===== config.mk =====
export PLATFORM = asap7
export DESIGN_NAME = counter_step_decoder
export DESIGN_NICKNAME = d
export VERILOG_FILES = /design/src/rtl/counter_step_decoder.sv
export SDC_FILE = /design/constraint.sdc
export NUM_CORES = 1
export LEC_CHECK = 0
export BUFFER_PORTS_ARGS = -buffer_cell BUFx4_ASAP7_75t_R
export CAP_MARGIN = 10
export CORE_MARGIN = 1
export CORE_UTILIZATION = 50
export CORNER = TC
export CTS_CLUSTER_SIZE = 12
export DETAILED_ROUTE_END_ITERATION = 6
export PLACE_DENSITY = 0.72
export RECOVER_POWER = 50
export SYNTH_ARGS = -nofsm -noshare
export SYNTH_HDL_FRONTEND = slang
export SYNTH_SLANG_ARGS = --single-unit

===== constraint.sdc =====
# times in ps, capacitances in fF
create_clock -name clk_i -period 885 [get_ports clk_i]
set_input_delay 88.5 -clock clk_i [delete_from_list [all_inputs] [get_ports clk_i]]
set_output_delay 88.5 -clock clk_i [all_outputs]
set_load 1 [all_outputs]

===== src/rtl/counter_step_decoder.sv =====
// counter_step_decoder: recovers direction and step size of an up/down step counter from its
// observed count word, with lock detection and a saturating count of invalid transitions.
module counter_step_decoder #(
    parameter int WIDTH    = 4,
    parameter int LOCK_CNT = 3,
    parameter int ERRW     = 8
) (
    input  logic             clk_i,
    input  logic             nrst_i,
    input  logic [WIDTH-1:0] cnt_i,
    input  logic             cnt_vld_i,
    output logic             down_o,
    output logic             step_o,
    output logic             locked_o,
    output logic             err_o,
    output logic [ERRW-1:0]  err_cnt_o
);
    localparam int RW = $clog2(LOCK_CNT + 1);

    typedef enum logic [1:0] {EMPTY, ACQ, LOCK} state_t;

    state_t           state_q, state_d;
    logic [WIDTH-1:0] prev_q, prev_d;
    logic [RW-1:0]    run_q, run_d, run_nx;
    logic             down_q, down_d, step_q, step_d;
    logic             locked_q, locked_d, err_q, err_d;
    logic [ERRW-1:0]  err_cnt_q, err_cnt_d;
    logic [WIDTH-1:0] delta;
    logic             up1, up2, dn1, dn2, valid, cls_dn, cls_st, same;

    // Modulo subtraction in WIDTH bits makes counter wrap-around decode naturally.
    assign delta  = cnt_i - prev_q;
    assign up1    = delta == WIDTH'(1);
    assign up2    = delta == WIDTH'(2);
    assign dn1    = delta == {WIDTH{1'b1}};
    assign dn2    = delta == {{(WIDTH-1){1'b1}}, 1'b0};
    assign valid  = up1 | up2 | dn1 | dn2;
    assign cls_dn = dn1 | dn2;
    assign cls_st = up2 | dn2;
    assign same   = (cls_dn == down_q) && (cls_st == step_q);
    assign run_nx = (same && run_q != '0) ? run_q + RW'(1) : RW'(1);

    always_comb begin
        state_d   = state_q;
        prev_d    = prev_q;
        run_d     = run_q;
        down_d    = down_q;
        step_d    = step_q;
        locked_d  = locked_q;
        err_d     = 1'b0;
        err_cnt_d = err_cnt_q;
        if (cnt_vld_i) begin
            prev_d = cnt_i;
            case (state_q)
                EMPTY: state_d = ACQ;
                ACQ: begin
                    if (valid) begin
                        down_d = cls_dn;
                        step_d = cls_st;
                        run_d  = run_nx;
                        if (run_nx == RW'(LOCK_CNT)) begin
                            state_d  = LOCK;
                            locked_d = 1'b1;
                        end
                    end else begin
                        run_d = '0;
                    end
                end
                LOCK: begin
                    if (valid && !same) begin
                        down_d   = cls_dn;
                        step_d   = cls_st;
                        run_d    = RW'(1);
                        locked_d = 1'b0;
                        state_d  = ACQ;
                    end else if (!valid) begin
                        err_d     = 1'b1;
                        err_cnt_d = err_cnt_q + ERRW'(err_cnt_q != '1);
                        locked_d  = 1'b0;
                        run_d     = '0;
                        state_d   = ACQ;
                    end
                end
                default: state_d = EMPTY;
            endcase
        end
    end

    always_ff @(posedge clk_i) begin
        if (!nrst_i) begin
            state_q   <= EMPTY;
            prev_q    <= '0;
            run_q     <= '0;
            down_q    <= 1'b0;
            step_q    <= 1'b0;
            locked_q  <= 1'b0;
            err_q     <= 1'b0;
            err_cnt_q <= '0;
        end else begin
            state_q   <= state_d;
            prev_q    <= prev_d;
            run_q     <= run_d;
            down_q    <= down_d;
            step_q    <= step_d;
            locked_q  <= locked_d;
            err_q     <= err_d;
            err_cnt_q <= err_cnt_d;
        end
    end

    assign down_o    = down_q;
    assign step_o    = step_q;
    assign locked_o  = locked_q;
    assign err_o     = err_q;
    assign err_cnt_o = err_cnt_q;
endmodule


===== asap7_excerpts/config.mk =====
# Excerpt of asap7/config.mk
# A value set with ?= is a default, which the design's own settings replace.
export DONT_USE_CELLS          = *x1p*_ASAP7* *xp*_ASAP7*
export DONT_USE_CELLS          += SDF* ICG*
export MIN_ROUTING_LAYER       ?= M2
export MIN_CLK_ROUTING_LAYER   ?= M4
export MAX_ROUTING_LAYER       ?= M7

===== asap7_excerpts/tech.lef =====
# Excerpt of asap7/lef/asap7_tech_1x_201209.lef
LAYER M1
  TYPE ROUTING ;
  DIRECTION VERTICAL ;
  PITCH 0.036 ;
  WIDTH 0.018 ;
END M1
LAYER M2
  TYPE ROUTING ;
  DIRECTION HORIZONTAL ;
  WIDTH 0.018 ;
  PITCH 0.045 0.036 ;
END M2
LAYER M3
  TYPE ROUTING ;
  DIRECTION VERTICAL ;
  PITCH 0.036 ;
  WIDTH 0.018 ;
END M3
LAYER M4
  TYPE ROUTING ;
  DIRECTION HORIZONTAL ;
  PITCH 0.048 ;
  WIDTH 0.024 ;
END M4
LAYER M5
  TYPE ROUTING ;
  DIRECTION VERTICAL ;
  PITCH 0.048 ;
  WIDTH 0.024 ;
END M5
LAYER M6
  TYPE ROUTING ;
  DIRECTION HORIZONTAL ;
  PITCH 0.064 ;
  WIDTH 0.032 ;
END M6
LAYER M7
  TYPE ROUTING ;
  DIRECTION VERTICAL ;
  PITCH 0.064 ;
  WIDTH 0.032 ;
  TYPE ROUTING ;
  DIRECTION VERTICAL ;
END M7
# Excerpt of asap7/lef/asap7sc7p5t_28_R_1x_220121a.lef
SITE asap7sc7p5t
  CLASS CORE ;
  SIZE 0.054 BY 0.270 ;
END asap7sc7p5t

===== asap7_excerpts/setRC.tcl =====
# Excerpt of asap7/setRC.tcl
# kohm/um and fF/um, for estimates until the routed wires are extracted.
set_layer_rc -layer M2 -resistance 4.62311E-02 -capacitance 1.84542E-01
set_layer_rc -layer M3 -resistance 3.63251E-02 -capacitance 1.53955E-01
set_layer_rc -layer M4 -resistance 2.03083E-02 -capacitance 1.89434E-01
set_layer_rc -layer M5 -resistance 1.93005E-02 -capacitance 1.71593E-01
set_layer_rc -layer M6 -resistance 1.18619E-02 -capacitance 1.76146E-01
set_layer_rc -layer M7 -resistance 1.25311E-02 -capacitance 1.47030E-01
set_wire_rc -signal -resistance 3.23151E-02 -capacitance 1.73323E-01
set_wire_rc -clock -resistance 5.13971E-02 -capacitance 1.44549E-01

===== asap7_excerpts/cells.lib =====
/* Parts of the Liberty data used for synthesis and timing (excerpt, values as in the source). It
   holds, for a selection of cell families, the type with the most instances after synthesis (run
   1). Some cells of the worst setup path after synthesis (run 1) are included. Some of that path's
   arcs have their delay table, in full. The other tables are samples, cut to their first index
   points. Units and nominal conditions, the same in each file, are given once. Everything else is
   left out. */
/* asap7/lib/NLDM/asap7sc7p5t_INVBUF_RVT_TT_nldm_220122.lib.gz */
library (asap7sc7p5t_INVBUF_RVT_TT_nldm_211120) {
  delay_model : table_lookup;
  capacitive_load_unit (1,ff);
  leakage_power_unit : "1pW";
  time_unit : "1ps";
  voltage_unit : "1V";
  nom_temperature : 25;
  nom_voltage : 0.7;
  operating_conditions (PVT_0P7V_25C) {
    process : 1;
    temperature : 25;
    voltage : 0.7;
  }
  cell (INVx1_ASAP7_75t_R) {
    area : 0.04374;
    leakage_power () {
      value : 51.1588;
    }
    pin (Y) {
      direction : output;
      function : "!A";
    }
    pin (A) {
      direction : input;
      capacitance : 0.619928;
    }
  }
}
/* asap7/lib/NLDM/asap7sc7p5t_SEQ_RVT_TT_nldm_220123.lib */
library (asap7sc7p5t_SEQ_RVT_TT_nldm_220123) {
  power_lut_template (passive_power_template_7x1) {
    variable_1 : input_transition_time;
  }
  cell (DFFHQNx1_ASAP7_75t_R) {
    area : 0.2916;
    leakage_power () {
      value : 229.737;
    }
    pin (QN) {
      direction : output;
      function : "IQN";
    }
    pin (CLK) {
      direction : input;
      capacitance : 0.474736;
      internal_power () {
        when : "(!D * !QN)";
        fall_power (passive_power_template_7x1) {
          index_1 ("5, 10, 20");
          values ( \
            "0.573837, 0.570405, 0.564506" \
          );
        }
      }
    }
    pin (D) {
      direction : input;
      capacitance : 0.558822;
    }
    ff (IQN,IQNN) {
      clocked_on : "CLK";
      next_state : "!D";
    }
  }
}
/* asap7/lib/NLDM/asap7sc7p5t_SIMPLE_RVT_TT_nldm_211120.lib.gz */
library (asap7sc7p5t_SIMPLE_RVT_TT_nldm_211120) {
  lu_table_template (delay_template_7x7_x1) {
    variable_1 : input_net_transition;
    variable_2 : total_output_net_capacitance;
  }
  power_lut_template (power_template_7x7_x1) {
    variable_1 : input_transition_time;
    variable_2 : total_output_net_capacitance;
  }
  cell (FAx1_ASAP7_75t_R) {
    area : 0.20412;
    pin (CON) {
      direction : output;
      function : "(!A * !B) + (!A * !CI) + (!B * !CI)";
    }
    pin (SN) {
      direction : output;
      function : "(A * B * !CI) + (A * !B * CI) + (!A * B * CI) + (!A * !B * !CI)";
      timing () {
        related_pin : "A";
        timing_sense : non_unate;
        timing_type : combinational;
        cell_fall (delay_template_7x7_x1) {
          index_1 ("5, 10, 20, 40, 80, 160, 320");
          index_2 ("0.72, 1.44, 2.88, 5.76, 11.52, 23.04, 46.08");
          values ( \
            "37.6963, 51.3093, 78.3153, 132.082, 239.667, 454.562, 884.123", \
            "39.3548, 52.9734, 79.995, 133.815, 240.946, 456.238, 885.907", \
            "42.1307, 55.8425, 82.9065, 136.755, 244.419, 459.025, 888.839", \
            "47.0917, 61.0362, 88.2461, 142.136, 249.527, 464.648, 894.369", \
            "55.6047, 70.3093, 98.3887, 152.604, 260.306, 474.938, 904.878", \
            "67.7653, 84.6533, 115.676, 172.79, 281.678, 496.243, 925.904", \
            "84.3929, 104.556, 141.272, 205.153, 319.879, 538.53, 966.149" \
          );
        }
      }
    }
    pin (A) {
      direction : input;
      capacitance : 1.82696;
    }
    pin (B) {
      direction : input;
      capacitance : 1.99671;
    }
    pin (CI) {
      direction : input;
      capacitance : 1.49446;
    }
  }
  cell (NAND2x1_ASAP7_75t_R) {
    area : 0.08748;
    leakage_power () {
      value : 91.2355;
    }
    pin (Y) {
      direction : output;
      function : "(!A) + (!B)";
      internal_power () {
        related_pin : "B";
        rise_power (power_template_7x7_x1) {
          index_1 ("5, 10");
          index_2 ("0.72, 1.44, 2.88");
          values ( \
            "0.193895, 0.201608, 0.207855", \
            "0.186267, 0.19231, 0.1993" \
          );
        }
      }
    }
    pin (A) {
      direction : input;
      capacitance : 0.990183;
    }
    pin (B) {
      direction : input;
      capacitance : 0.990331;
    }
  }
  cell (OR3x1_ASAP7_75t_R) {
    area : 0.08748;
    leakage_power () {
      value : 98.7865;
    }
    pin (Y) {
      direction : output;
      function : "(A) + (B) + (C)";
    }
    pin (A) {
      direction : input;
      capacitance : 0.591509;
    }
    pin (B) {
      direction : input;
      capacitance : 0.553062;
    }
    pin (C) {
      direction : input;
      capacitance : 0.553348;
    }
  }
  cell (OR4x1_ASAP7_75t_R) {
    area : 0.10206;
    pin (Y) {
      direction : output;
      function : "(A) + (B) + (C) + (D)";
      timing () {
        related_pin : "D";
        timing_sense : positive_unate;
        timing_type : combinational;
        cell_fall (delay_template_7x7_x1) {
          index_1 ("5, 10, 20, 40, 80, 160, 320");
          index_2 ("0.72, 1.44, 2.88, 5.76, 11.52, 23.04, 46.08");
          values ( \
            "36.674, 40.7448, 47.3437, 58.3922, 78.1093, 115.792, 190.54", \
            "37.6846, 41.7428, 48.3407, 59.393, 79.099, 116.809, 191.546", \
            "39.549, 43.6281, 50.2253, 61.2706, 80.98, 118.685, 193.412", \
            "42.9612, 47.0284, 53.5922, 64.6341, 84.3385, 122.039, 196.768", \
            "47.8582, 52.0525, 58.8766, 70.0989, 89.9795, 127.712, 202.461", \
            "54.7942, 59.236, 66.3184, 77.8726, 98.0583, 136.125, 210.858", \
            "65.7483, 70.5089, 78.165, 90.1969, 110.737, 148.931, 224.166" \
          );
        }
      }
    }
    pin (A) {
      direction : input;
      capacitance : 0.596175;
    }
    pin (B) {
      direction : input;
      capacitance : 0.551855;
    }
    pin (C) {
      direction : input;
      capacitance : 0.547777;
    }
    pin (D) {
      direction : input;
      capacitance : 0.567232;
    }
  }
}

* Yosys cells after proc, flatten, opt, wreduce, memory -nomap -nowiden
Index checks and enable logic that the tools add are counted.
** Storage, ports and cells
- Bits in registers :: 20
- Output and inout port bits :: 12
- Word-level logic and storage cells :: 70
** Cells by class
- Add/subtract/negate cells :: 3
- Equality and inequality tests :: 14
- Mux-type cells :: 22
- Bitwise operators :: 10
- Reductions and logical operators :: 13
** Operators by type and width (count)
- $mux W2 :: 8
- $reduce_and A4 Y1 :: 3
- $mux W1 :: 9
- $add A8 B1 Y8 :: 1
- $eq A4 B4 Y1 const B :: 2
- $ne A8 B8 Y1 const B :: 1
- $ne A2 B2 Y1 const B :: 3
- $pmux W1 S2 :: 3
- $pmux W2 S3 :: 1
- $not A1 Y1 :: 5
- $or A1 B1 Y1 :: 5
- $reduce_and A5 Y1 :: 1
- $eq A2 B2 Y1 const B :: 2
- $eq A4 B1 Y1 const B :: 1
- $eq A4 B2 Y1 const B :: 1
- $pmux W2 S2 :: 1
- $reduce_bool A2 Y1 :: 2
- $reduce_or A4 Y1 :: 1
- $sub A4 B4 Y4 :: 1
- $logic_and A1 B1 Y1 :: 3
- $ne A3 B3 Y1 const B :: 1
- $reduce_and A3 Y1 :: 1
- $add A2 B1 Y2 const B :: 1
- $eq A1 B1 Y1 :: 2
- 3 further kinds :: 3

* Logic depth before layout (Yosys ltp)
Gate-level depths: netlist (run 1).
- Depth after elaboration :: 11
- Depth in mapped cells :: 10

* Least setup slack after synthesis (run 1)
OpenSTA, ideal clock, no wires.
- Path type :: input to register
- Start :: in cnt_i[1]
- End :: reg err_cnt_q[3], in the netlist err_cnt_o[3]
- Library setup time :: 14.9 ps
- Data arrival time :: 394.3 ps
- Data required time :: 870.1 ps
- Setup slack :: 475.8 ps
- Stages on the path :: 9
- Path buffers :: 0
- Path through :: INVx1 FAx1 XNOR2x2 NOR2x1 AO22x2 OR3x2 OR4x1 XNOR2x1 AND2x4
** Between the ends
- Longest elaborated chain between the ends :: 9
- Elaborated cells on any way between the ends :: 18
- Classes of those cells :: add/sub: 1; eq/ne: 6; bitwise: 7; reduce/logical: 4
** RTL lines
- start: declaration :: line 10 : input logic [WIDTH-1:0] cnt_i,
- $sub A4 B4 Y4 * :: line 32 : assign delta = cnt_i - prev_q;
- $eq A4 B4 Y1 (tied with other cells) :: line 35 : assign dn1 = delta == {WIDTH{1'b1}};
- $or A1 B1 Y1, on equally long branches :: line 38, 39
- $eq A1 B1 Y1 :: line 40 : assign same = (cls_dn == down_q) && (cls_st == step_q);
- $logic_and A1 B1 Y1 :: line 40
- $logic_not A1 Y1 :: line 70 : if (valid && !same) begin
- $logic_and A1 B1 Y1 :: line 70
- $not A1 Y1 (no source line)
- $reduce_and A4 Y1 (no source line) *
- end signal: assignment :: line 107 : err_cnt_q <= err_cnt_d;
- end: declaration :: line 27 : logic [ERRW-1:0] err_cnt_q, err_cnt_d;
Mark *: on every way between the ends. The rest lies on a longest branch, timed or not.
A chain may end at the register's enable or synchronous reset.

* Worst setup path in the final report (run 1)
- Start :: reg prev_q[1]
- End :: reg err_cnt_q[3], in the netlist err_cnt_o[3]
** Between the ends
- Longest elaborated chain between the ends :: 9
- Elaborated cells on any way between the ends :: 18
- Classes of those cells :: add/sub: 1; eq/ne: 6; bitwise: 7; reduce/logical: 4
** RTL lines
- start: declaration :: line 23 : logic [WIDTH-1:0] prev_q, prev_d;
- start signal: assignment :: line 101 : prev_q <= prev_d;
- $sub A4 B4 Y4 * :: line 32
- $eq A4 B4 Y1 (tied with other cells) :: line 35
- $or A1 B1 Y1, on equally long branches :: line 38, 39
- $eq A1 B1 Y1 :: line 40
- $logic_and A1 B1 Y1 :: line 40
- $logic_not A1 Y1 :: line 70
- $logic_and A1 B1 Y1 :: line 70
- $not A1 Y1 (no source line)
- $reduce_and A4 Y1 (no source line) *
Marked as above.

* Use of the excerpt's cells after synthesis (run 1)
** Instances and area
- INVx1 :: count 23, area 1.006 um2
- DFFHQNx1 :: count 20, area 5.832 um2
- NAND2x1 :: count 15, area 1.312 um2
- OR3x1 :: count 11, area 0.962 um2
- OR4x1 :: count 2, area 0.204 um2
- FAx1 :: count 1, area 0.204 um2
- other types (30) :: count 85, area 10.527 um2
- all cells :: count 157, area 20.048 um2

* Slew, load and delay along the worst setup path after synthesis (run 1)
OpenSTA, ideal clock, no wires.
** Launch
- Path type :: input to register
- Arrival at the input port :: 88.5 ps
** Arcs
- INVx1 :: pins A to Y, edges fall to rise, slew at the input 0.0 ps, load capacitance 2.81 fF, cell delay 13.6 ps
- FAx1 :: pins A to SN, edges rise to fall, slew at the input 26.7 ps, load capacitance 2.55 fF, cell delay 78.4 ps
- XNOR2x2 :: pins A to Y, edges fall to rise, slew at the input 58.1 ps, load capacitance 1.02 fF, cell delay 38.5 ps
- NOR2x1 :: pins B to Y, edges rise to fall, slew at the input 12.2 ps, load capacitance 1.51 fF, cell delay 12.5 ps
- AO22x2 :: pins B1 to Y, edges fall to fall, slew at the input 18.3 ps, load capacitance 4.61 fF, cell delay 37.1 ps
- OR3x2 :: pins B to Y, edges fall to fall, slew at the input 22.1 ps, load capacitance 3.18 fF, cell delay 43.2 ps
- OR4x1 :: pins D to Y, edges fall to fall, slew at the input 20.6 ps, load capacitance 2.06 fF, cell delay 46.6 ps
- XNOR2x1 :: pins B to Y, edges fall to rise, slew at the input 23.5 ps, load capacitance 0.99 fF, cell delay 15.8 ps
- AND2x4 :: pins B to Y, edges rise to rise, slew at the input 19.2 ps, load capacitance 0.56 fF, cell delay 20.2 ps
** End of the path
- Data arrival time :: 394.3 ps
- Data required time :: 870.1 ps
- Setup slack :: 475.8 ps

==> flow_metrics.env, run 1 <==
export IMPL_status="finished, final reports clean"
export IMPL_finalWirelength_um=330
export IMPL_timing_max_cap_violations=0
export IMPL_sequential_group_share_of_total_power_pct=44.3
export IMPL_cts_clk_slew_worst_paths_ps=37
export IMPL_placeableCoreArea_um2=38.90
export IMPL_area_growth_pct=16.08
export IMPL_route_vias_total=1350
export IMPL_maxSlewHeadroom_pct=72.25
export IMPL_layout_filler_cells=219
export IMPL_gp_congestion=0.4726
export IMPL_vias_in_the_first_global_route=1316
export IMPL_ctsResizeCount=0
export IMPL_fin_cells=222
export IMPL_number_of_cell_rows=23
export IMPL_antennaDiodeCount=0
export IMPL_synth_cells=157
export IMPL_synth_area_leader_cell="DFFHQNx1"
export IMPL_period_share_pct=47.52
export IMPL_cp_max_fo=8
export IMPL_post_synth_cell_area_avg_um2=0.1277
export IMPL_drt_initial_drc_count=48
export IMPL_timing_critical_path_from_type="flip-flop"
export IMPL_worst_setup_path_startpoint="prev_q[1]"
export IMPL_switchingPower_uw=21.55
export IMPL_area_used_by_multi_input_combinational_logic_um2=12.92
export IMPL_hold_violations=0
export IMPL_ys_ff_latch=20
export IMPL_power_density_mw_per_mm2=2789
export IMPL_grt_setup_unrepaired="false"
export IMPL_tritoncts="built"
export IMPL_post_cts_setup_buffer_count=0
export IMPL_synth_nets=165
export IMPL_yosysTopAreaCellShare_pct=29.09
export IMPL_detailedRoute_firstPassIterationCount=2
export IMPL_synth_warning_count=1
export IMPL_maxSlewViolCount=0
export IMPL_average_wire_per_standard_cell_um=1.486
export IMPL_worst_path_largest_cell_delay_ps=84
export IMPL_grt_pass1_wl_um=566
export IMPL_ys_seq_area_share_pct=29.09
export IMPL_total_leakage_power_uw=0.02103
export IMPL_end_kind="flip-flop"
export IMPL_die_span_in_y_um=8.332
export IMPL_clockRootBuffer="BUFx2"
export IMPL_ctsHoldBuffers=0
export IMPL_p_sw_share_pct=33.21
export IMPL_worst_ep_required_time_ps=925
export IMPL_r2r_start="prev_q[1]"
export IMPL_hp_class="reg2reg"
export IMPL_setup_total_negative_slack_ps=0
export IMPL_vdd_ir_drop_max_mv=0.7880
export IMPL_fp_dieW_um=8.332
export IMPL_p_clk_share_pct=21.5
export IMPL_cpMaxStageDelayCell="FAx1"
export IMPL_dp_final_hpwl_um=275.3
export IMPL_port_buffer_count=18
export IMPL_timing_final_crit_period_ps=420.5
export IMPL_mappedNetlistArea_um2=20.05
export IMPL_fp_dieArea_um2=69.42
export IMPL_cts_htree_levels=1
export IMPL_critPathKind="reg2reg"
export IMPL_synthArstFlopShare_pct=0
export IMPL_grt_ovfl_total=0
export IMPL_timing_worst_slew_pin_value_ps=88.79
export IMPL_finish_net_count=185
export IMPL_floorplan_io_pins=19
export IMPL_post_synth_main_area_contributors="DFFHQNx1, NAND2x1, OA211x2"
export IMPL_ant_nets=0
export IMPL_clk_path_buf_depth=2
export IMPL_timing_final_setup_violations=0
export IMPL_cell_internal_pwr_uw=43.33
export IMPL_cts_sink_count=20
export IMPL_dpl_cell_count=218
export IMPL_detail_route_vias_per_cell=6.081
export IMPL_yosys_most_used_dff="DFFHQNx1"
export IMPL_skew_ps=4.836
export IMPL_synth_cell_type_count=36
export IMPL_path_cells="INVx1 > FAx1 > XNOR2x2 > NOR2x1 > AO22x2 > OR3x2 > OR4x1 > XNOR2x1 > AND2x4"
export IMPL_track_usage_pct=6.383
export IMPL_final_seq_area_um2=5.832
export IMPL_drc=0
export IMPL_arrival_ps=461
export IMPL_worst_skew_pair_late_latency_ps=47
export IMPL_maximum_number_of_pins_on_one_net_before_global_route_repair=17
export IMPL_max_freq_mhz=2378
export IMPL_worstHoldStart="run_q[0]"
export IMPL_initial_core_util_pct=51.54
export IMPL_pwr_share_comb_pct=34.3
export IMPL_final_layout_size_suffix_gt1_share_pct=38.64
export IMPL_cts_buffers=3
[worst paths after layout]
path | cells after the start | slack (ps) | endpoint
max | 9 | 464 | err_cnt_o[3]
min | 1 | 62 | run_q[0]
max reg2reg | 9 | 464 | err_cnt_o[3]
min reg2reg | 1 | 62 | run_q[0]
[cells in the final DEF, fill, tap and decap left out]
cell type and count:
INVx1 23, DFFHQNx1 20, BUFx4 18, NAND2x1 15
OR3x1 11, OA211x2 10, OA21x2 7, AND2x2 7
NOR2x1 6, AOI211x1 6, XNOR2x1 5, OR2x2 5
XNOR2x2 4, AO21x1 4, AND3x1 4, BUFx2 3
XOR2x2 2, AND4x2 2, AND4x1 2, AO31x2 2
OR4x1 2, AND2x4 2, OAI21x1 2, OAI22x1 1
AO22x2 1, NAND3x2 1, NAND3x1 1, AOI21x1 1
OR5x1 1, OR3x2 1, AND3x2 1, AOI22x1 1
AOI221x1 1, AND5x1 1, OR2x4 1, FAx1 1
BUFx4f 1
[synthesized netlist by cell type (all sizes together) (2+ instances only)]
library cell,instances
INV,23
DFFHQN,20
NAND2,15
OR3,12
OA211,10
AND2,9
XNOR2,9
OA21,7
AOI211,6
NOR2,6
OR2,6
AND3,5
AND4,4
AO21,4
BUF,3
AO31,2
NAND3,2
OAI21,2
OR4,2
XOR2,2
[worst max-delay path: cells and delay by family (launching register included)]
kind / cells / cell delay [ps]
AO/OA/AOI/OAI: 1 / 39
flip-flops: 1 / 74
buffers and inverters: 1 / 28
AND/OR/NAND/NOR: 4 / 127
adder cells (fa/ha/maj): 1 / 84
XOR/XNOR: 2 / 59
[stage by stage]
| stage | utilization, % | hold slack (ps) | setup WS [ps] | area (µm²) | total power, µW |
|---|---|---|---|---|---|
| floorplan | - | 60.05 | 475.8 | 20.05 | 49.29 |
| global placement | 58.96 | 62.62 | 433.6 | 22.93 | 51.92 |
| detailed placement | 58.96 | 62.60 | 426.9 | 22.93 | 52.18 |
| CTS | 59.82 | 62.17 | 465.2 | 23.27 | 65.05 |
| global route | 59.82 | 64.57 | 451.6 | 23.27 | 66.72 |
| finish | 59.82 | 61.82 | 464.5 | 23.27 | 64.90 |
[power by group through the flow]
stage	combinational, µW	clock (µW)	sequential (µW)
after floorplan	19.5	0	29.8
after global placement	22.0	0	29.9
after detailed placement	22.3	0	29.9
after CTS	22.3	14.0	28.7
after global routing	23.3	14.7	28.8
final	22.2	13.9	28.7
[sequential cells by signal, summed over array words and instances, names as in the netlist]
name,flops
err_o,1
step_o,1
state_q,2
prev_q,4
err_cnt_o,8
run_q,2
locked_o,1
down_o,1
[metal layers]
| layer | wire, µm | global-route usage (%) |
|---|---|---|
| M2 | 126 | 12.69 |
| M5 | 11 | 2.668 |
| M4 | 19 | 1.815 |
| M3 | 173 | 13.82 |
| M7 | 0 | 0 |
| M6 | 0 | 0 |
[final cells by class]
type                            count  area share (%)
Tap cell                           46           5.764
Multi-Input combinational cell    111           55.51
Sequential cell                    20           25.06
Timing Repair Buffer               18           7.895
Inverter                           23           4.323
Clock buffer                        4           1.441
[kinds of logic after synthesis]
kind of cell	Yosys count	share of synthesized area, %
XOR/XNOR	11	9.164
adder cells (fa/ha/maj)	1	1.018
AND/OR/NAND/NOR	63	30.62
AO/OA/AOI/OAI	36	23.64
flip-flops	20	29.09
buffers and inverters	26	6.473
(Power assumes the default switching activity.)
==> run 2, diff against run 1 <==
--- a/config.mk
+++ b/config.mk
@@ -12,7 +12,7 @@
 export CORNER = TC
 export CTS_CLUSTER_SIZE = 12
 export DETAILED_ROUTE_END_ITERATION = 6
-export PLACE_DENSITY = 0.72
+export PLACE_DENSITY = 0.75
 export RECOVER_POWER = 50
 export SYNTH_ARGS = -nofsm -noshare
 export SYNTH_HDL_FRONTEND = slang
==> constraint.sdc (replaced) <==
# times in ps, capacitances in fF
create_clock -name clk_i -period 345 [get_ports clk_i]
set_input_delay 34.5 -clock clk_i [delete_from_list [all_inputs] [get_ports clk_i]]
set_output_delay 34.5 -clock clk_i [all_outputs]
set_load 1 [all_outputs]
==> run 2 against run 1 <==
The flow now finishes with violations (negative setup slack). Setup slack got worse by 500 ps. First-iteration DRC count shrank 29%. Die area stayed put. Routed wire length is 5.8% higher. Via count is 9.2% higher.
==> flow_metrics.env, run 2 (synthesis gave the netlist of run 1 again) <==
export IMPL_status="finished with violations"
export IMPL_failed_checks="negative setup slack"
export IMPL_fin_cells=247
export IMPL_antennaDiodeCount=0
export IMPL_maxSlewViolCount=0
export IMPL_fp_dieArea_um2=69.42
export IMPL_average_wire_per_standard_cell_um=1.413
export IMPL_vdd_ir_drop_max_mv=2.425
export IMPL_fp_dieW_um=8.332
export IMPL_highest_count_cells_in_the_layout_ignoring_fill_and_taps="BUFx3, INVx1, DFFHQNx1, BUFx4, NAND2x1"
export IMPL_layout_cells_most_common="BUFx3"
export IMPL_grt_pass1_wl_um=594
export IMPL_largest_register_ffs=8
export IMPL_worst_slack_ps=-34.51
export IMPL_max_freq_mhz=2635
export IMPL_dpl_cell_count=240
export IMPL_clockRootBuffer="BUFx2"
export IMPL_arrival_ps=417
export IMPL_initial_core_util_pct=51.54
export IMPL_maxSlewHeadroom_pct=81.77
export IMPL_worstHoldStart="nrst_i"
export IMPL_timing_worst_slew_pin_value_ps=58.35
export IMPL_clk_path_buf_depth=2
export IMPL_timing_final_setup_violations=14
export IMPL_gp_congestion=0.4722
export IMPL_cts_buffers=3
export IMPL_number_of_cell_rows=23
export IMPL_detail_route_vias_per_cell=5.968
export IMPL_worst_setup_path_startpoint="prev_q[1]"
export IMPL_die_span_in_y_um=8.332
export IMPL_power_density_mw_per_mm2=7102
export IMPL_hp_class="in2reg"
export IMPL_ctsResizeCount=0
export IMPL_worst_skew_pair_late_latency_ps=49
export IMPL_ant_nets=0
export IMPL_timing_final_crit_period_ps=379.5
export IMPL_end_kind="flip-flop"
export IMPL_skew_ps=4.474
export IMPL_finalWirelength_um=349
export IMPL_timing_max_cap_violations=0
export IMPL_period_share_pct=110.0
export IMPL_cts_htree_levels=1
export IMPL_total_leakage_power_uw=0.02446
export IMPL_r2r_start="prev_q[1]"
export IMPL_detailedRoute_firstPassIterationCount=2
export IMPL_wl_m3_um=193
export IMPL_port_buffer_count=18
export IMPL_timing_critical_path_from_type="flip-flop"
export IMPL_worst_ep_required_time_ps=383
export IMPL_finish_net_count=210
export IMPL_wire_length_on_m4_um=19
export IMPL_grt_setup_unrepaired="true"
export IMPL_wl_m2_um=128
export IMPL_tritoncts="built"
export IMPL_cp_max_fo=6
export IMPL_cts_sink_count=20
export IMPL_track_usage_pct=6.659
export IMPL_grt_ovfl_total=0
export IMPL_hold_violations=0
export IMPL_drt_initial_drc_count=34
export IMPL_finalHoldWorstSlack_ps=16.60
export IMPL_final_layout_size_suffix_gt1_share_pct=46.77
export IMPL_area_growth_pct=26.77
export IMPL_drc=0
export IMPL_route_vias_total=1474
export IMPL_maximum_number_of_pins_on_one_net_before_global_route_repair=17
export IMPL_floorplan_io_pins=19
export IMPL_placeableCoreArea_um2=38.90
export IMPL_critPathKind="reg2reg"
export IMPL_cts_clk_slew_worst_paths_ps=39
export IMPL_setup_total_negative_slack_ps=-278.5
export IMPL_vias_in_the_first_global_route=1434
export IMPL_dp_final_hpwl_um=292
run 2: cell count changes in the layout (fill, tap and decap cells not counted), sizes merged:
cell and delta:
BUF +24, INV +1
run 2: layout make-up:
type                            count  area, µm²
Clock inverter                      1    0.07290
Timing Repair Buffer               43      4.010
Multi-Input combinational cell    111      12.92
Inverter                           23      1.021
Tap cell                           46      1.341
Clock buffer                        3     0.2187
Sequential cell                    20      5.832
Fill cell                         211      13.49
run 2: final timing paths:
path / end / slack, ps / cells after the start
max: run_q[1] / -35 / 10
min: err_cnt_o[1] / 17 / 2
max reg2reg: run_q[1] / -35 / 10
min reg2reg: run_q[0] / 64 / 1
run 2: worst max-delay path, cell delays in order, from the launching register on:
cell      delay [ps]
DFFHQNx1          66
INVx2             15
FAx1              31
XNOR2x1           32
XNOR2x2           48
INVx1             20
OR3x1             19
AND4x2            49
AND2x4            27
AND5x1            36
OA21x2            22
run 2: per-stage QoR:
step | util (%) | instance area [µm²] | worst slack (ps) | total power [µW]
6_report | 65.33 | 25.41 | -34.51 | 180.5
3_3_place_gp | 63.94 | 24.87 | -32.19 | 147.8
3_5_place_dp | 63.94 | 24.87 | -37.31 | 148.8
4_1_cts | 65.37 | 25.43 | -34.08 | 181.3
5_1_grt | 65.33 | 25.41 | -44.31 | 185.6
2_1_floorplan | - | 20.06 | -43.46 | 126.5
run 2: timing repair:
item / CTS / global route
setup buffers: 3 / 0
pin swaps: 7 / 3
hold buffers: 0 / 0
endpoints found under the setup margin: 13 / 14
run 2: power breakdown:
part	leakage (µW)	total, µW	internal (µW)	switching, µW
clock network	0.000281	33.5	10.3	23.2
logic	0.0198	73.7	39.0	34.7
registers	0.00442	73.3	70.9	2.41
total	0.0245	180	120	60.3
run 2: per-layer routing:
metal / up-vias / part of all wire, % / track usage (%)
M1: 617 / - / -
M2: 795 / 37 / 13.22
M3: 49 / 55 / 14.95
M4: 13 / 5.4 / 1.996
M5: 0 / 2.0 / 1.970
M6: 0 / 0 / 0
M7: - / 0 / 0
